This design was run with a modified .lib file in place of the original IHP SG13G2 PDK's. Gate delays, capacitances and power were changed (see the excerpt below), so these are not the results of the original IHP SG13G2. The PDK's .lef, .gds and wire RC files are unchanged.

<file path="config.mk">
export PLATFORM = ihp-sg13g2
export DESIGN_NAME = calc_cu_seq_flat
export DESIGN_NICKNAME = d
export VERILOG_FILES = /design/src/rtl/calc_pkg.sv /design/src/rtl/calc_cu_seq_if.sv /design/src/rtl/calc_timeout_ctr.sv /design/src/rtl/calc_cu_seq.sv /design/src/flat_wrapper.sv
export SDC_FILE = /design/constraint.sdc
export NUM_CORES = 1
export LEC_CHECK = 0
export ABC_AREA = 1
export BUFFER_PORTS_ARGS = -buffer_cell sg13g2_buf_1
export CAP_MARGIN = 0
export CORE_AREA = 18 18 81 84
export CTS_BUF_LIST = sg13g2_buf_4 sg13g2_buf_8
export DETAILED_ROUTE_END_ITERATION = 16
export DIE_AREA = 0 0 99 102
export GPL_ROUTABILITY_DRIVEN = 0
export LIB_FILES = /design/modified/sg13g2_stdcell_typ_1p20V_25C.lib
export SKIP_LAST_GASP = 1
export SYNTH_ARGS = -nofsm -noshare
export SYNTH_HDL_FRONTEND = slang
export SYNTH_SLANG_ARGS = --single-unit
</file>
<file path="constraint.sdc">
create_clock -name clk -period 1.3 [get_ports clk]
set_input_delay 0.26 -clock clk [delete_from_list [all_inputs] [get_ports clk]]
set_output_delay 0.26 -clock clk [all_outputs]
set_load 0.01 [all_outputs]
</file>
<file path="src/rtl/calc_pkg.sv">
// rtl/calc_pkg.sv - shared state, mux-select and opcode constants for the calculator control unit
package calc_pkg;

    typedef enum logic [2:0] {
        ST_IDLE     = 3'd0,
        ST_WAIT_X   = 3'd1,
        ST_WAIT_Y   = 3'd2,
        ST_EXEC     = 3'd3,
        ST_WAIT_ALU = 3'd4,
        ST_ERR      = 3'd5
    } state_t;

    // Low field of s when its MSB is 1 (load paths); MSB 0 means s carries the opcode.
    localparam int S_LDX  = 0;
    localparam int S_LDY  = 1;
    localparam int S_LDZX = 2;

    localparam int ADD = 0;
    localparam int SUB = 1;
    localparam int MUL = 2;
    localparam int DIV = 3;

endpackage

</file>
<file path="src/rtl/calc_cu_seq_if.sv">
// rtl/calc_cu_seq_if.sv - control/status bundle between the sequencer and its datapath
interface calc_cu_seq_if #(
    parameter int SEL_W = 2
);
    localparam int S_W = SEL_W + 1;

    logic             start_x;
    logic             start_y;
    logic             chain;
    logic [SEL_W-1:0] sel;
    logic             y_zero;
    logic             alu_ack;
    logic             abort;
    logic             clr_err;

    logic [2:0]       y;
    logic [S_W-1:0]   s;
    logic             ld_x, clr_x, ld_y, clr_y, ld_z, clr_z;
    logic             alu_go;
    logic             done;
    logic             err;
    logic             busy;

    modport master (
        output start_x, start_y, chain, sel, y_zero, alu_ack, abort, clr_err,
        input  y, s, ld_x, clr_x, ld_y, clr_y, ld_z, clr_z, alu_go, done, err, busy
    );

    modport slave (
        input  start_x, start_y, chain, sel, y_zero, alu_ack, abort, clr_err,
        output y, s, ld_x, clr_x, ld_y, clr_y, ld_z, clr_z, alu_go, done, err, busy
    );

endinterface

</file>
<file path="src/rtl/calc_timeout_ctr.sv">
// rtl/calc_timeout_ctr.sv - clearable cycle counter flagging the last allowed wait cycle
module calc_timeout_ctr #(
    parameter int TIMEOUT = 16
) (
    input  logic clk,
    input  logic rst,
    input  logic clr,
    input  logic en,
    output logic expire
);
    localparam int CW = $clog2(TIMEOUT + 1);

    logic [CW-1:0] cnt;

    always_ff @(posedge clk or negedge rst) begin
        if (!rst) begin
            cnt <= '0;
        end else if (clr) begin
            cnt <= '0;
        end else if (en) begin
            cnt <= cnt + CW'(1);
        end
    end

    assign expire = en && (cnt == CW'(TIMEOUT - 1));

endmodule

</file>
<file path="src/rtl/calc_cu_seq.sv">
// rtl/calc_cu_seq.sv - operand load / execute sequencer with result chaining, multi-cycle ALU handshake and error state
module calc_cu_seq
    import calc_pkg::*;
#(
    parameter int                     SEL_W   = 2,
    parameter logic [(1<<SEL_W)-1:0]  MC_MASK = 4'b1000,
    parameter int                     DIV_OP  = DIV,
    parameter int                     TIMEOUT = 16
) (
    input  logic           clk,
    input  logic           rst,
    calc_cu_seq_if.slave   bus
);
    localparam int S_W = SEL_W + 1;
    localparam logic [S_W-1:0] S_DEF  = {1'b1, SEL_W'(S_LDX)};
    localparam logic [S_W-1:0] S_Y    = {1'b1, SEL_W'(S_LDY)};
    localparam logic [S_W-1:0] S_ZX   = {1'b1, SEL_W'(S_LDZX)};

    state_t           state, state_nxt;
    logic [SEL_W-1:0] op_q;
    logic             z_valid;
    logic             op_ld, zv_set, zv_clr;
    logic             tmr_clr, tmr_exp;

    calc_timeout_ctr #(.TIMEOUT(TIMEOUT)) u_tmr (
        .clk    (clk),
        .rst    (rst),
        .clr    (tmr_clr),
        .en     (state == ST_WAIT_ALU),
        .expire (tmr_exp)
    );

    assign bus.y = state;

    always_comb begin
        state_nxt  = state;
        bus.s      = S_DEF;
        bus.ld_x   = 1'b0;
        bus.clr_x  = 1'b0;
        bus.ld_y   = 1'b0;
        bus.clr_y  = 1'b0;
        bus.ld_z   = 1'b0;
        bus.clr_z  = 1'b0;
        bus.alu_go = 1'b0;
        bus.done   = 1'b0;
        bus.err    = 1'b0;
        bus.busy   = 1'b0;
        op_ld      = 1'b0;
        zv_set     = 1'b0;
        zv_clr     = 1'b0;
        tmr_clr    = 1'b0;
        case (state)
            ST_IDLE: begin
                bus.clr_x = 1'b1;
                bus.clr_y = 1'b1;
                bus.clr_z = 1'b1;
                zv_clr    = 1'b1;
                state_nxt = ST_WAIT_X;
            end
            ST_WAIT_X: begin
                if (bus.start_x) begin
                    bus.ld_x  = 1'b1;
                    state_nxt = ST_WAIT_Y;
                end else if (bus.chain && z_valid) begin
                    bus.ld_x  = 1'b1;
                    bus.s     = S_ZX;
                    state_nxt = ST_WAIT_Y;
                end
            end
            ST_WAIT_Y: begin
                if (bus.start_y) begin
                    bus.ld_y  = 1'b1;
                    bus.s     = S_Y;
                    op_ld     = 1'b1;
                    state_nxt = ST_EXEC;
                end
            end
            ST_EXEC: begin
                bus.s    = {1'b0, op_q};
                bus.busy = 1'b1;
                if (op_q == SEL_W'(DIV_OP) && bus.y_zero) begin
                    state_nxt = ST_ERR;
                end else if (MC_MASK[op_q]) begin
                    bus.alu_go = 1'b1;
                    tmr_clr    = 1'b1;
                    state_nxt  = ST_WAIT_ALU;
                end else begin
                    bus.ld_z  = 1'b1;
                    bus.done  = 1'b1;
                    zv_set    = 1'b1;
                    state_nxt = ST_WAIT_X;
                end
            end
            ST_WAIT_ALU: begin
                bus.s    = {1'b0, op_q};
                bus.busy = 1'b1;
                // An ack on the final allowed cycle still wins over the timeout.
                if (bus.alu_ack) begin
                    bus.ld_z  = 1'b1;
                    bus.done  = 1'b1;
                    zv_set    = 1'b1;
                    state_nxt = ST_WAIT_X;
                end else if (tmr_exp) begin
                    state_nxt = ST_ERR;
                end
            end
            ST_ERR: begin
                bus.err   = 1'b1;
                bus.clr_z = 1'b1;
                zv_clr    = 1'b1;
                if (bus.clr_err || bus.abort) begin
                    state_nxt = ST_IDLE;
                end
            end
            default: state_nxt = ST_IDLE;
        endcase

        // Abort squelches every side effect except the IDLE and ERR decodes.
        if (bus.abort && state != ST_ERR) begin
            state_nxt = ST_IDLE;
            if (state != ST_IDLE) begin
                bus.ld_x   = 1'b0;
                bus.clr_x  = 1'b0;
                bus.ld_y   = 1'b0;
                bus.clr_y  = 1'b0;
                bus.ld_z   = 1'b0;
                bus.clr_z  = 1'b0;
                bus.alu_go = 1'b0;
                bus.done   = 1'b0;
                op_ld      = 1'b0;
                zv_set     = 1'b0;
                zv_clr     = 1'b0;
                tmr_clr    = 1'b0;
            end
        end
    end

    always_ff @(posedge clk or negedge rst) begin
        if (!rst) begin
            state   <= ST_IDLE;
            op_q    <= '0;
            z_valid <= 1'b0;
        end else begin
            state <= state_nxt;
            if (op_ld) begin
                op_q <= bus.sel;
            end
            if (zv_set) begin
                z_valid <= 1'b1;
            end else if (zv_clr) begin
                z_valid <= 1'b0;
            end
        end
    end

endmodule

</file>
<file path="src/flat_wrapper.sv">
// flat-port wrapper written by rule: the top's interface ports become plain ports
module calc_cu_seq_flat import calc_pkg::*;
#(
    parameter int                     SEL_W   = 2,
    parameter logic [(1<<SEL_W)-1:0]  MC_MASK = 4'b1000,
    parameter int                     DIV_OP  = DIV,
    parameter int                     TIMEOUT = 16
)
  (clk, rst, bus_start_x, bus_start_y, bus_chain, bus_sel, bus_y_zero, bus_alu_ack, bus_abort, bus_clr_err, bus_y, bus_s, bus_ld_x, bus_clr_x, bus_ld_y, bus_clr_y, bus_ld_z, bus_clr_z, bus_alu_go, bus_done, bus_err, bus_busy);
  calc_cu_seq_if #(.SEL_W(SEL_W)) bus_i ();
  input  logic clk;
  input  logic rst;
  input wire logic [$bits(bus_i.start_x)-1:0] bus_start_x;
  input wire logic [$bits(bus_i.start_y)-1:0] bus_start_y;
  input wire logic [$bits(bus_i.chain)-1:0] bus_chain;
  input wire logic [$bits(bus_i.sel)-1:0] bus_sel;
  input wire logic [$bits(bus_i.y_zero)-1:0] bus_y_zero;
  input wire logic [$bits(bus_i.alu_ack)-1:0] bus_alu_ack;
  input wire logic [$bits(bus_i.abort)-1:0] bus_abort;
  input wire logic [$bits(bus_i.clr_err)-1:0] bus_clr_err;
  output wire logic [$bits(bus_i.y)-1:0] bus_y;
  output wire logic [$bits(bus_i.s)-1:0] bus_s;
  output wire logic [$bits(bus_i.ld_x)-1:0] bus_ld_x;
  output wire logic [$bits(bus_i.clr_x)-1:0] bus_clr_x;
  output wire logic [$bits(bus_i.ld_y)-1:0] bus_ld_y;
  output wire logic [$bits(bus_i.clr_y)-1:0] bus_clr_y;
  output wire logic [$bits(bus_i.ld_z)-1:0] bus_ld_z;
  output wire logic [$bits(bus_i.clr_z)-1:0] bus_clr_z;
  output wire logic [$bits(bus_i.alu_go)-1:0] bus_alu_go;
  output wire logic [$bits(bus_i.done)-1:0] bus_done;
  output wire logic [$bits(bus_i.err)-1:0] bus_err;
  output wire logic [$bits(bus_i.busy)-1:0] bus_busy;
  assign bus_i.start_x = bus_start_x;
  assign bus_i.start_y = bus_start_y;
  assign bus_i.chain = bus_chain;
  assign bus_i.sel = bus_sel;
  assign bus_i.y_zero = bus_y_zero;
  assign bus_i.alu_ack = bus_alu_ack;
  assign bus_i.abort = bus_abort;
  assign bus_i.clr_err = bus_clr_err;
  assign bus_y = bus_i.y;
  assign bus_s = bus_i.s;
  assign bus_ld_x = bus_i.ld_x;
  assign bus_clr_x = bus_i.clr_x;
  assign bus_ld_y = bus_i.ld_y;
  assign bus_clr_y = bus_i.clr_y;
  assign bus_ld_z = bus_i.ld_z;
  assign bus_clr_z = bus_i.clr_z;
  assign bus_alu_go = bus_i.alu_go;
  assign bus_done = bus_i.done;
  assign bus_err = bus_i.err;
  assign bus_busy = bus_i.busy;
  calc_cu_seq #(.SEL_W(SEL_W), .MC_MASK(MC_MASK), .DIV_OP(DIV_OP), .TIMEOUT(TIMEOUT)) u_core (.clk(clk), .rst(rst), .bus(bus_i));
endmodule
</file>
<file path="ihp-sg13g2_excerpts/config.mk">
# From ihp-sg13g2/config.mk (excerpt)
# The design's config.mk overrides what is set with ?=.
export DONT_USE_CELLS += \
sg13g2_lgcp_1 \
sg13g2_sighold \
sg13g2_slgcp_1 \
sg13g2_dfrbp_2
export MIN_ROUTING_LAYER    ?= Metal2
export MAX_ROUTING_LAYER    ?= Metal5
</file>
<file path="ihp-sg13g2_excerpts/tech.lef">
# From ihp-sg13g2/lef/sg13g2_tech.lef (excerpt)
LAYER Metal1
  TYPE ROUTING ;
  DIRECTION HORIZONTAL ;
  PITCH 0.42 ;
  WIDTH 0.16 ;
END Metal1
LAYER Metal2
  TYPE ROUTING ;
  DIRECTION VERTICAL ;
  PITCH 0.48 ;
  WIDTH 0.20 ;
END Metal2
LAYER Metal3
  TYPE ROUTING ;
  DIRECTION HORIZONTAL ;
  PITCH 0.42 ;
  WIDTH 0.20 ;
END Metal3
LAYER Metal4
  TYPE ROUTING ;
  DIRECTION VERTICAL ;
  PITCH 0.48 ;
  WIDTH 0.20 ;
END Metal4
LAYER Metal5
  TYPE ROUTING ;
  DIRECTION HORIZONTAL ;
  PITCH 0.42 ;
  WIDTH 0.20 ;
END Metal5
# From ihp-sg13g2/lef/sg13g2_stdcell.lef (excerpt)
SITE CoreSite
  CLASS CORE ;
  SIZE 0.48 BY 3.78 ;
END CoreSite
</file>
<file path="ihp-sg13g2_excerpts/setRC.tcl">
# From ihp-sg13g2/setRC.tcl (excerpt)
# kohm/um and pF/um, for estimates until the routed wires are extracted.
set_layer_rc -layer Metal2 -resistance 2.53519E-03 -capacitance 1.69121E-04
set_layer_rc -layer Metal3 -resistance 1.54329E-03 -capacitance 1.82832E-04
set_layer_rc -layer Metal4 -resistance 6.31424E-04 -capacitance 1.66454E-04
set_layer_rc -layer Metal5 -resistance 6.84051E-04 -capacitance 8.57431E-05
set_wire_rc -signal -resistance 2.07259E-03 -capacitance 1.73072E-04
set_wire_rc -clock -resistance 2.48603E-03 -capacitance 1.44812E-04
</file>
<file path="ihp-sg13g2_excerpts/modified/cells.lib">
/* modified .lib (not the original values) */
/* Excerpt of the modified library that the flow read. Cells: for some kinds of gate, the type with
   the most total area after synthesis of run 1. It also covers part of the worst setup path after
   synthesis of run 1. Some of that path's arcs have their delay table, with only the index points
   near the path's slews and loads. Where several tables fit an arc's edges, the slowest sets its
   delay; tables that set no delay on this path are left out. Further tables are examples, with
   their first few index points only. Everything else is left out. */
/* /design/modified/sg13g2_stdcell_typ_1p20V_25C.lib (modified) */
library (sg13g2_stdcell_typ_1p20V_25C) {
  delay_model : table_lookup;
  capacitive_load_unit (1,pf);
  leakage_power_unit : "1pW";
  time_unit : "1ns";
  voltage_unit : "1V";
  nom_voltage : 1.2;
  power_lut_template (POWER_7x7ds1) {
    variable_1 : input_transition_time;
    variable_2 : total_output_net_capacitance;
  }
  lu_table_template (TIMING_DELAY_7x7ds1) {
    variable_1 : input_net_transition;
    variable_2 : total_output_net_capacitance;
  }
  power_lut_template (passive_POWER_7x1ds1) {
    variable_1 : input_transition_time;
  }
  cell (sg13g2_a21oi_1) {
    area : 9.072;
    cell_leakage_power : 145.386;
    pin (Y) {
      direction : "output";
      function : "!((A1*A2)+B1)";
    }
    pin (A1) {
      direction : "input";
      capacitance : 0.00313448;
    }
    pin (A2) {
      direction : "input";
      capacitance : 0.00317147;
    }
    pin (B1) {
      direction : "input";
      capacitance : 0.00299342;
    }
  }
  cell (sg13g2_a22oi_1) {
    area : 10.8486;
    pin (Y) {
      direction : "output";
      function : "!((A1*A2)+(B1*B2))";
      timing () {
        related_pin : "B2";
        timing_sense : negative_unate;
        timing_type : combinational;
        when : "(A1 * !A2)";
        cell_rise (TIMING_DELAY_7x7ds1) {
          index_1 ("0.0186, 0.0966, 0.174");
          index_2 ("0.001, 0.0234");
          values ( \
            "0.042034, 0.155911", \
            "0.0659777, 0.186322", \
            "0.0811841, 0.215317" \
          );
        }
      }
    }
    pin (A1) {
      direction : "input";
      capacitance : 0.00322775;
    }
    pin (A2) {
      direction : "input";
      capacitance : 0.00321952;
    }
    pin (B1) {
      direction : "input";
      capacitance : 0.00315938;
    }
    pin (B2) {
      direction : "input";
      capacitance : 0.00313601;
    }
  }
  cell (sg13g2_and2_1) {
    area : 9.072;
    cell_leakage_power : 189.902;
    pin (X) {
      direction : "output";
      function : "(A*B)";
      timing () {
        related_pin : "A";
        timing_sense : positive_unate;
        timing_type : combinational;
        cell_rise (TIMING_DELAY_7x7ds1) {
          index_1 ("0.0186, 0.0966, 0.174");
          index_2 ("0.001, 0.0234, 0.039");
          values ( \
            "0.0576788, 0.117521, 0.155543", \
            "0.0856839, 0.146373, 0.184329", \
            "0.104062, 0.16547, 0.203622" \
          );
        }
      }
    }
    pin (A) {
      direction : "input";
      capacitance : 0.00246628;
    }
    pin (B) {
      direction : "input";
      capacitance : 0.00246004;
    }
  }
  cell (sg13g2_buf_1) {
    area : 7.2576;
    cell_leakage_power : 212.912;
    pin (X) {
      direction : "output";
      function : "A";
      timing () {
        related_pin : "A";
        timing_sense : positive_unate;
        timing_type : combinational;
        cell_rise (TIMING_DELAY_7x7ds1) {
          index_1 ("0.0186, 0.0966, 0.174");
          index_2 ("0.001, 0.0234");
          values ( \
            "0.0621261, 0.144144", \
            "0.103718, 0.186535", \
            "0.129735, 0.213474" \
          );
        }
      }
    }
    pin (A) {
      direction : "input";
      capacitance : 0.00239919;
    }
  }
  cell (sg13g2_dfrbpq_1) {
    area : 48.9888;
    cell_leakage_power : 1301.82;
    pin (Q) {
      direction : "output";
      function : "IQ";
      timing () {
        related_pin : "CLK";
        timing_sense : non_unate;
        timing_type : rising_edge;
        cell_fall (TIMING_DELAY_7x7ds1) {
          index_1 ("0.0186, 0.0966");
          index_2 ("0.0234, 0.039");
          values ( \
            "0.282309, 0.329037", \
            "0.333252, 0.380164" \
          );
        }
      }
    }
    pin (CLK) {
      direction : "input";
      capacitance : 0.00318513;
      internal_power () {
        rise_power (passive_POWER_7x1ds1) {
          index_1 ("0.0186, 0.0966, 0.174");
          values ( \
            "0.0117096, 0.0113001, 0.0113281" \
          );
        }
      }
    }
    pin (D) {
      direction : "input";
      capacitance : 0.00163256;
    }
    pin (RESET_B) {
      direction : "input";
      capacitance : 0.00584966;
    }
    ff (IQ,IQN) {
      clear : "RESET_B'";
      clocked_on : "CLK";
      next_state : "D";
    }
  }
  cell (sg13g2_inv_1) {
    area : 5.4432;
    cell_leakage_power : 119.076;
    pin (Y) {
      direction : "output";
      function : "!(A)";
      internal_power () {
        related_pin : "A";
        rise_power (POWER_7x7ds1) {
          index_1 ("0.0186, 0.0966, 0.174");
          index_2 ("0.001, 0.0234, 0.039");
          values ( \
            "0.00119951, 0.0015425, 0.00153778", \
            "0.00119916, 0.00135157, 0.00141213", \
            "0.00134411, 0.00130757, 0.00134415" \
          );
        }
      }
    }
    pin (A) {
      direction : "input";
      capacitance : 0.00298215;
    }
  }
  cell (sg13g2_inv_4) {
    area : 10.8864;
    pin (Y) {
      direction : "output";
      function : "!(A)";
      timing () {
        related_pin : "A";
        timing_sense : negative_unate;
        timing_type : combinational;
        cell_rise (TIMING_DELAY_7x7ds1) {
          index_1 ("0.0966, 0.174, 0.3294, 0.6408");
          index_2 ("0.001, 0.0936, 0.156");
          values ( \
            "0.0444244, 0.181358, 0.245831", \
            "0.0542984, 0.229286, 0.301508", \
            "0.0657149, 0.303436, 0.394403", \
            "0.0783044, 0.410645, 0.533655" \
          );
        }
      }
    }
    pin (A) {
      direction : "input";
      capacitance : 0.0116699;
    }
  }
  cell (sg13g2_nand2_1) {
    area : 7.2576;
    cell_leakage_power : 207.176;
    pin (Y) {
      direction : "output";
      function : "!(A*B)";
      timing () {
        related_pin : "A";
        timing_sense : negative_unate;
        timing_type : combinational;
        cell_fall (TIMING_DELAY_7x7ds1) {
          index_1 ("0.0186, 0.0966");
          index_2 ("0.001, 0.0234, 0.039");
          values ( \
            "0.0247224, 0.101796, 0.154064", \
            "0.0434036, 0.135791, 0.188745" \
          );
        }
      }
      internal_power () {
        related_pin : "B";
        rise_power (POWER_7x7ds1) {
          index_1 ("0.0186, 0.0966, 0.174");
          index_2 ("0.001, 0.0234, 0.039");
          values ( \
            "0.00257032, 0.00276473, 0.00273221", \
            "0.00236931, 0.00258536, 0.0025922", \
            "0.0025226, 0.0025041, 0.00255299" \
          );
        }
      }
    }
    pin (A) {
      direction : "input";
      capacitance : 0.00334768;
    }
    pin (B) {
      direction : "input";
      capacitance : 0.00345462;
    }
  }
  cell (sg13g2_nor2_1) {
    area : 7.2576;
    cell_leakage_power : 143.458;
    pin (Y) {
      direction : "output";
      function : "!(A+B)";
      timing () {
        related_pin : "A";
        timing_sense : negative_unate;
        timing_type : combinational;
        cell_rise (TIMING_DELAY_7x7ds1) {
          index_1 ("0.0186, 0.0966");
          index_2 ("0.001, 0.0234, 0.039");
          values ( \
            "0.0583076, 0.240355, 0.365147", \
            "0.0911987, 0.283616, 0.408828" \
          );
        }
      }
    }
    pin (A) {
      direction : "input";
      capacitance : 0.0031319;
    }
    pin (B) {
      direction : "input";
      capacitance : 0.00300663;
    }
  }
  cell (sg13g2_o21ai_1) {
    area : 9.072;
    cell_leakage_power : 287.473;
    pin (Y) {
      direction : "output";
      function : "!((A1+A2)*B1)";
      timing () {
        related_pin : "A1";
        timing_sense : negative_unate;
        timing_type : combinational;
        cell_rise (TIMING_DELAY_7x7ds1) {
          index_1 ("0.0186, 0.0966");
          index_2 ("0.001, 0.0234");
          values ( \
            "0.0922413, 0.308605", \
            "0.131581, 0.353324" \
          );
        }
      }
    }
    pin (A1) {
      direction : "input";
      capacitance : 0.00384357;
    }
    pin (A2) {
      direction : "input";
      capacitance : 0.00380828;
    }
    pin (B1) {
      direction : "input";
      capacitance : 0.00365898;
    }
  }
  cell (sg13g2_xor2_1) {
    area : 14.5152;
    cell_leakage_power : 395.508;
    pin (X) {
      direction : "output";
      function : "(A^B)";
      timing () {
        related_pin : "A";
        timing_sense : non_unate;
        timing_type : combinational;
        cell_rise (TIMING_DELAY_7x7ds1) {
          index_1 ("0.0186, 0.0966");
          index_2 ("0.001, 0.0234, 0.039");
          values ( \
            "0.0593135, 0.192574, 0.283843", \
            "0.088213, 0.226005, 0.317571" \
          );
        }
      }
    }
    pin (A) {
      direction : "input";
      capacitance : 0.00563036;
    }
    pin (B) {
      direction : "input";
      capacitance : 0.0050329;
    }
  }
}
</file>
# results with the modified .lib
# Yosys cells after proc, flatten, opt, wreduce, memory -nomap -nowiden
# Cells that the tools add are included.
# W data, S select, Z words.
dict set report word_totals {
  register_bits 11
  in_bits 11
  out_inout_bits 16
  word_cells 78
}
dict set report classes {
  n_addsub 1
  n_lt_le_gt_ge 1
  n_eq_ne 12
  muxes 48
  reduce_logical 12
}
# op count
set ops {}
lappend ops {{$mux W1} 31}
lappend ops {{$mux W3} 10}
lappend ops {{$pmux W3 S6} 1}
lappend ops {{$mux W5} 2}
lappend ops {{$pmux W3 S3} 1}
lappend ops {{$ne A4 B2 Y1 const B} 2}
lappend ops {{$eq A3 B2 Y1 const B} 2}
lappend ops {{$eq A3 B3 Y1 const B} 2}
lappend ops {{$add A5 B1 Y5 const B} 1}
lappend ops {{$eq A5 B4 Y1 const B} 1}
lappend ops {{$logic_and A1 B1 Y1} 4}
lappend ops {{$reduce_and A4 Y1} 1}
lappend ops {{$reduce_bool A2 Y1} 2}
lappend ops {{$reduce_or A2 Y1} 2}
lappend ops {{$eq A3 B1 Y1 const B} 1}
lappend ops {{$logic_not A3 Y1} 1}
lappend ops {{$lt A2 B3 Y1 const B} 1}
lappend ops {{$ne A3 B1 Y1 const B} 1}
lappend ops {{$ne A3 B2 Y1 const B} 1}
lappend ops {{$ne A3 B3 Y1 const B} 1}
lappend ops {{$reduce_bool A3 Y1} 1}
lappend ops {{$bmux W1 S2} 1}
lappend ops {{$eq A2 B2 Y1 const B} 1}
lappend ops {{$mux W2} 1}
lappend ops {{other kinds (2)} 2}

# Depth between registers and ports, before layout
# Gate-level depths: netlist of run 1.
dict set report logic_depth {
  word_depth 8
  depth_mapped 8
  mapped_depth_nobuf 8
}

# Hierarchy
# From an unflattened synthesis of run 1, not the netlist that was laid out.
dict set report unflattened {
  hier_cells 112
  hier_area_um2 1346.2
}
# mod instances cells_per_inst area_each_um2
set modules_own_cells {}
lappend modules_own_cells {calc_cu_seq 1 85 923.5}
lappend modules_own_cells {calc_timeout_ctr 1 27 422.8}

# Least setup slack after synthesis of run 1
# OpenSTA, ideal clock, no wires.
dict set report synth_timing {
  path_type {register -> output}
  start {reg u_core.state[1] (netlist: u_core.bus.y[1])}
  end {out bus_ld_z}
  arrival_time_ns 0.996
  t_required_ns 1.040
  path_slack_ns 0.044
  path_stages_with_launch 7
  cell_sequence {dfrbpq_1 > inv_4 > nand3_1 > inv_4 > nand2_1 > a22oi_1 > buf_1}
}
dict set report synth_between {
  elab_chain_len 4
  word_cells_on_any_way 8
  cone_classes {eq/ne: 3; mux: 3; reduce/logical: 2}
}
# element line_no
set synth_lines {}
lappend synth_lines {{from (decl)} calc_cu_seq.sv:19} ;# state_t state, state_nxt;
lappend synth_lines {{from (signal assigned)} calc_cu_seq.sv:144} ;# state <= state_nxt;
lappend synth_lines {{$eq A3 B3 Y1 or $eq A3 B2 Y1 (tied branches)} n/a}
lappend synth_lines {{$pmux W1 S2} n/a}
lappend synth_lines {{$mux W1} n/a}
lappend synth_lines {{$mux W1 *} n/a}
lappend synth_lines {{to (decl)} flat_wrapper.sv:27} ;# output wire logic [$bits(bus_i.ld_z)-1:0] bus_ld_z;
# Every way passes the cells marked *; elsewhere a longest branch is shown, timed or not.

# Worst setup path after layout of run 1
dict set report layout_timing {
  start {reg u_core.state[0] (netlist: u_core.bus.y[0])}
  end {out bus_y[0]}
}
# element line_no
set layout_lines {}
lappend layout_lines {{to (decl)} flat_wrapper.sv:21} ;# output wire logic [$bits(bus_i.y)-1:0] bus_y;
# No word-level cell between the ends.

# Use of the excerpt's cells after synthesis of run 1
# lib_cell count total_area_um2
set synth_cells_by_type {}
lappend synth_cells_by_type {dfrbpq_1 11 538.9}
lappend synth_cells_by_type {nand2_1 24 174.2}
lappend synth_cells_by_type {inv_1 20 108.9}
lappend synth_cells_by_type {a21oi_1 6 54.4}
lappend synth_cells_by_type {and2_1 4 36.3}
lappend synth_cells_by_type {nor2_1 5 36.3}
lappend synth_cells_by_type {inv_4 3 32.7}
lappend synth_cells_by_type {o21ai_1 2 18.1}
lappend synth_cells_by_type {buf_1 2 14.5}
lappend synth_cells_by_type {xor2_1 1 14.5}
lappend synth_cells_by_type {a22oi_1 1 10.8}
lappend synth_cells_by_type {{types not in the excerpt (7)} 35 328.4}
lappend synth_cells_by_type {total 114 1368.0}

# Cell delays on the worst setup path before layout of run 1
# OpenSTA, ideal clock, no wires.
dict set report synth_launch {
  path_type {register -> output}
  launch_clock_arrival_ns 0.0000
}
# lib_cell arc edge_in_out input_slew_ns load_pF cell_delay_ns out_arrival_ns
set synth_path_arcs {}
lappend synth_path_arcs {dfrbpq_1 {CLK to Q} {rise to fall} 0.0000 0.0382 0.3145 0.3145}
lappend synth_path_arcs {inv_4 {A to Y} {fall to rise} 0.1656 0.0207 0.0896 0.4041}
lappend synth_path_arcs {nand3_1 {A to Y} {rise to fall} 0.0745 0.0254 0.1792 0.5833}
lappend synth_path_arcs {inv_4 {A to Y} {fall to rise} 0.1934 0.0202 0.0936 0.6770}
lappend synth_path_arcs {nand2_1 {A to Y} {rise to fall} 0.0791 0.0031 0.0474 0.7244}
lappend synth_path_arcs {a22oi_1 {B2 to Y} {fall to rise} 0.0340 0.0151 0.1191 0.8435}
lappend synth_path_arcs {buf_1 {A to X} {rise to rise} 0.1414 0.0100 0.1523 0.9957}
dict set report synth_path_end {
  arrival_time_ns 0.9957
  t_required_ns 1.0400
  path_slack_ns 0.0443
}

# results with the modified .lib
==> impl_metrics.py, run 1 <==
metrics = {
    "outcome": {
        "status": "finished, violations left",
        "failed_checks": "setup timing",
    },
    "critical_path": {
        "end_kind": "output pin",
        "cp_max_fo": 6,
        "worstSetupPathType": "reg2out",
        "cp_common_cell": "buf_1",
        "cp_data_required_time_ns": 1.04,
        "crit_path_cell_trace": "buf_2, buf_1, buf_1, buf_1, buf_1, buf_1",
        "max_stage_delay_ns": 0.34,
        "worst_path_max_delay_cell": "dfrbpq_2",
        "r2r_start": "u_core.bus.y[2]",
        "crit_buf_inv": 6,
        "crit_family": "buffers and inverters",
        "startpoint": "u_core.bus.y[0]",
        "cp-start-kind": "register",
        "cp.arrival_ns": 1.20,
    },
    "cells_and_area": {
        "drive_above_1_share": 0.267,
        "final_common_cell": "buf_1",
        "final_cell_count_no_fill": 172,
        "fill_cells": 243,
        "syn_to_final_growth_pct": 40.2,
        "multiInputGateArea_um2": 680,
        "mostFrequentLayoutCells": "buf_1, nand3_1, nand2_1",
        "final_nets": 184,
        "register_area_um2": 544,
        "num_antenna_cells": 0,
    },
    "clocking": {
        "clk_latency_ns": 0.23,
        "cts_sinks": 11,
        "cts_root_buffer": "buf_4",
        "clk_pin_slew_worst_paths_ns": 0.07,
        "postCtsHoldBufs": 0,
        "clk_path_buf_depth": 2,
        "cts_tree": "built",
        "cts_max_level": 1,
        "cts_buffers": 3,
    },
    "yosys": {
        "synth_compound_area_frac": 0.0703,
        "synthesis.nets": 125,
        "yosys.area_share.simple": 0.390,
        "synth_cell_types": 18,
        "synthXorXnorAreaFrac": 0.0106,
        "seq_area_frac_synth": 0.394,
        "muxShareOfSynthArea": 0,
        "syn-cell-area_um2": 1370,
        "ys_warn_count": 1,
        "syn_inst": 114,
        "syn_avg_cell_area_um2": 12.0,
        "yosys_register_bits": 11,
        "synth_comb_area_leader": "simple AND/OR/NAND/NOR gates",
    },
    "die": {
        "initial_utilization": 0.341,
        "die_y_um": 102,
        "die_area_um2": 10100,
        "tap_cells": 0,
        "row_count": 17,
        "design.core.area_um2": 4010,
        "die_x_um": 99,
        "ios": 27,
    },
    "routing": {
        "drc": 0,
        "ant_nets": 0,
        "drtPass1Iterations": 4,
        "drt_wl_total_um": 3510,
        "viasPerCell": 5.44,
        "vias": 935,
        "wl_per_cell_um": 20.4,
        "initialDrtViolationCount": 119,
    },
    "grt": {
        "antenna_found_initial": 0,
        "overflow": 0,
        "grt_max_degree": 8,
        "grt_pass1_wl_um": 5270,
        "grt_pass1_vias": 846,
        "grt_usage": 0.0475,
    },
    "min_path": {
        "hold_path.class": "in2reg",
        "hp-start": "bus_sel[0]",
    },
    "sta": {
        "rsz0062_at_grt": "yes",
        "timing.hold.ws_ns": 0.241,
        "drv_fanout": 0,
        "worst_slack_ns": -0.164,
        "tightestPinTransition_ns": 0.253,
        "setup_viol": 10,
        "slew_headroom": 0.899,
        "finalClockSkew_ns": 0.0125,
        "fmax_mhz": 683,
        "hold_viol_final": 0,
        "min_period_ns": 1.46,
        "fin_crit_sh": 1.13,
        "maxSlewViolCount": 0,
    },
    "placed_design": {
        "hpwl_um": 2450,
        "dp.cells": 145,
        "port_buffers": 26,
    },
    "power": {
        "ir_drop_uv": 8580,
        "powerDensity_nw_per_um2": 819,
        "leakage_uw": 0.251,
    },
    "flow_run": {
        "drv_cap": 0,
    },
}
[Yosys cell counts, drive strengths merged]
cell | number | area share
buf | 2 | 0.011
and2 | 4 | 0.027
nand4 | 5 | 0.040
dfrbpq | 11 | 0.39
o21ai | 2 | 0.013
nor2 | 6 | 0.034
xor2 | 1 | 0.011
a21oi | 6 | 0.040
a21o | 1 | 0.0093
nand2 | 24 | 0.13
nand2b | 4 | 0.027
nor2b | 1 | 0.0093
inv | 27 | 0.12
a22oi | 1 | 0.0079
nand3 | 19 | 0.13
[per-layer routing]
metal | global-route usage | routed length [µm] | vias to the layer above
Metal3 | 0.0628 | 1260 | 50
Metal4 | 0 | 242 | 0
Metal2 | 0.134 | 2010 | 404
Metal5 | 0 | 0 | -
Metal1 | - | - | 481
[report_power, final]
part | internal, µW | switching, µW
clock | 93.1 | 92.8
combinational | 307 | 372
sequential | 642 | 63.5
total | 1040 | 529
[metrics by stage]
step / area [µm²] / utilization / setup slack, ns / setup TNS [ns] / power (µW)
2_1_floorplan: 1370 / - / 0.0443 / 0 / 1030
3_3_place_gp: 1610 / 0.401 / -0.0168 / -0.0236 / 1190
3_5_place_dp: 1610 / 0.401 / -0.00806 / -0.00806 / 1190
4_1_cts: 1780 / 0.445 / -0.121 / -0.641 / 1450
5_1_grt: 1920 / 0.478 / -0.237 / -1.98 / 1670
6_report: 1920 / 0.478 / -0.164 / -1.04 / 1570
[flip-flops by register name, indices dropped and copies added, names as in the netlist]
register          flops
u_core.bus.y          3
u_core.z_valid        1
u_core.u_tmr.cnt      5
u_core.op_q           2
[worst reg2reg max path, delay by kind of cell, from the launching register on]
family                 cells  stage delay, ns
flip-flops                 1            0.32
buffers and inverters      3            0.32
AND/OR/NAND/NOR            5            0.32
AO/OA/AOI/OAI              1            0.12
[repair_timing]
action                     in CTS  in global routing
gates resized for setup        14                 20
setup endpoints to repair      15                 19
cloned                          0                  0
pin swaps                       3                  7
setup buffers                  12                 27
[worst paths after layout]
kind                            cells after the start             endpoint  slack, ns
worst max-delay path                                6             bus_y[0]      -0.16
max in group asynchronous                           2  u_core.u_tmr.cnt[0]       0.66
worst min-delay path                                3       u_core.op_q[0]       0.24
min in group asynchronous                           1       u_core.op_q[0]       0.47
worst min register to register                      2  u_core.u_tmr.cnt[3]       0.39
worst max register to register                      9      u_core.bus.y[1]       0.07
[cells by family after synthesis]
family	count (synthesis)
xor+xnor	1
compound gates	10
flops	11
simple gates	63
buf+inv	29
[final cells by class]
class,count,area share
clock inverter,1,0.00284
sequential,11,0.284
clock buffer,3,0.0227
multi-input combinational,74,0.355
inverter,27,0.0984
timing repair buffer,56,0.237
Note: power is estimated with default switching activity, not from simulation.
==> run 2: changes to the inputs <==
--- a/config.mk
+++ b/config.mk
@@ -14,6 +14,7 @@
 export DIE_AREA = 0 0 99 102
 export GPL_ROUTABILITY_DRIVEN = 0
 export LIB_FILES = /design/modified/sg13g2_stdcell_typ_1p20V_25C.lib
+export PLACE_DENSITY = 0.57
 export SKIP_LAST_GASP = 1
 export SYNTH_ARGS = -nofsm -noshare
 export SYNTH_HDL_FRONTEND = slang
# results with the modified .lib
==> impl_metrics.py, run 2 (synthesized netlist as in run 1, its figures left out) <==
metrics = {
    "critical_path": {
        "reg2reg_depth": 11,
        "cp-start-kind": "register",
        "timing.rr.end": "u_core.bus.y[1]",
        "cp_max_fo": 5,
        "rrSetupSlack_ns": -0.11,
        "worstSetupPathType": "reg2out",
        "cp.arrival_ns": 1.20,
        "r2r_start": "u_core.bus.y[2]",
        "cp_data_required_time_ns": 1.04,
        "end_kind": "output pin",
    },
    "sta": {
        "hold_viol_final": 0,
        "tightestPinTransition_ns": 0.170,
        "finalClockSkew_ns": 0.00303,
        "fmax_mhz": 687,
        "setup_viol": 12,
        "min_period_ns": 1.46,
        "rsz0062_at_grt": "yes",
        "fin_crit_sh": 1.12,
        "maxSlewViolCount": 0,
        "drv_fanout": 0,
        "slew_headroom": 0.932,
        "worst_slack_ns": -0.156,
        "timing.hold.ws_ns": 0.253,
    },
    "placed_design": {
        "port_buffers": 26,
        "dpl_cell_area_um2": 1610,
        "pre_cts_ws_ns": 0.0311,
        "hpwl_um": 2490,
    },
    "clocking": {
        "cts_tree": "built",
        "cts_buffers": 3,
        "postCtsHoldBufs": 0,
        "clk_path_buf_depth": 2,
        "cts_max_level": 1,
        "cts_root_buffer": "buf_4",
        "cts_sinks": 11,
        "clk_latency_ns": 0.22,
        "clk_pin_slew_worst_paths_ns": 0.06,
    },
    "cells_and_area": {
        "drive_above_1_share": 0.270,
        "largest_reg_flops": 5,
        "mostFrequentLayoutCells": "buf_1, nand3_1, nand2_1",
        "final_area_um2": 2030,
        "num_antenna_cells": 0,
        "regMostFlops": "u_core.u_tmr.cnt",
        "final_nets": 197,
        "final_common_cell": "buf_1",
        "syn_to_final_growth_pct": 48.5,
    },
    "routing": {
        "drc": 0,
        "drtPass1Iterations": 4,
        "wl_per_cell_um": 20.0,
        "initialDrtViolationCount": 64,
        "viasPerCell": 5.23,
        "vias": 967,
        "ant_nets": 0,
        "drt_wl_total_um": 3700,
    },
    "min_path": {
        "hold_path.class": "in2reg",
        "hp-start": "bus_sel[0]",
        "hold-path-endpoint": "u_core.op_q[0]",
        "whs_path_depth": 3,
    },
    "outcome": {
        "failed_checks": "setup timing",
        "status": "finished, violations left",
    },
    "die": {
        "die_x_um": 99,
        "tap_cells": 0,
        "die_area_um2": 10100,
        "die_y_um": 102,
        "ios": 27,
        "initial_utilization": 0.341,
        "row_count": 17,
        "design.core.area_um2": 4010,
    },
    "grt": {
        "grt_usage": 0.0512,
        "antenna_found_initial": 0,
        "grt_pass1_wl_um": 5670,
        "grt_max_degree": 9,
        "overflow": 0,
        "grt_pass1_vias": 926,
    },
    "power": {
        "leakage_uw": 0.239,
        "powerDensity_nw_per_um2": 823,
        "ir_drop_uv": 6140,
    },
    "flow_run": {
        "drv_cap": 0,
    },
}
run 2: cell count changes in the layout (fill, tap and decap cells not counted):
| cell | before | now |
|---|---|---|
| inv_1 | 15 | 16 |
| nor2_1 | 4 | 3 |
| buf_2 | 14 | 18 |
| inv_4 | 5 | 4 |
| nand2_2 | 6 | 5 |
| a21oi_2 | 2 | 1 |
| a21oi_1 | 4 | 5 |
| nor2_2 | 2 | 3 |
| nand2_1 | 18 | 19 |
| buf_1 | 40 | 47 |
| buf_8 | 1 | 2 |
| buf_4 | 4 | 5 |
run 2: where the power goes:
group          switching (µW)  internal, µW
Combinational             397           392
Clock                    78.6          92.6
Sequential               68.3           644
Total                     544          1130
run 2: final cells by class:
cell class / instances / area [µm²]
timing repair buffer: 69 / 581
clock buffer: 3 / 43.5
fill: 251 / 1980
multi-input combinational: 74 / 675
inverter: 27 / 183
clock inverter: 1 / 5.44
sequential: 11 / 544
run 2: worst max-delay path by stage:
| stage | to | start | slack [ns] |
|---|---|---|---|
| after floorplan | bus_ld_z | u_core.bus.y[1] | 0.04 |
| after global placement | bus_ld_y | u_core.bus.y[2] | 0.02 |
| after detailed placement | bus_s[0] | u_core.bus.y[1] | 0.03 |
| after CTS | bus_done | u_core.bus.y[0] | -0.10 |
| after global routing | u_core.bus.y[1] | u_core.bus.y[2] | -0.24 |
| final | bus_ld_z | u_core.bus.y[1] | -0.16 |
run 2: metrics by stage:
stage	power, µW	instances	setup TNS (ns)	util
2_1_floorplan	1030	114	0	-
3_3_place_gp	1190	146	0	0.401
3_5_place_dp	1200	146	0	0.401
4_1_cts	1520	179	-0.583	0.479
5_1_grt	1780	185	-2.50	0.507
6_report	1670	185	-1.16	0.507
run 2: critical path: stages, from the launching register on:
cell and delay [ns]:
dfrbpq_2 0.31, inv_4 0.07, nand3_1 0.11, buf_4 0.14, inv_4 0.04, nand2_2 0.04, a22oi_1 0.12, buf_2 0.16
run 2: layer usage:
metal   up-vias  wire, µm  share of wire  track usage
Metal2      434      2220           0.60        0.138
Metal4        0       133          0.036            0
Metal3       24      1350           0.36       0.0732
Metal5        -         0              0            0
Metal1      509         -              -            -
run 2: what timing repair did:
| action | in CTS | in global routing |
|---|---|---|
| pin swaps | 5 | 7 |
| cloned | 0 | 0 |
| endpoints found under the setup margin | 10 | 23 |
| resized for setup | 19 | 20 |
| setup buffers | 29 | 20 |
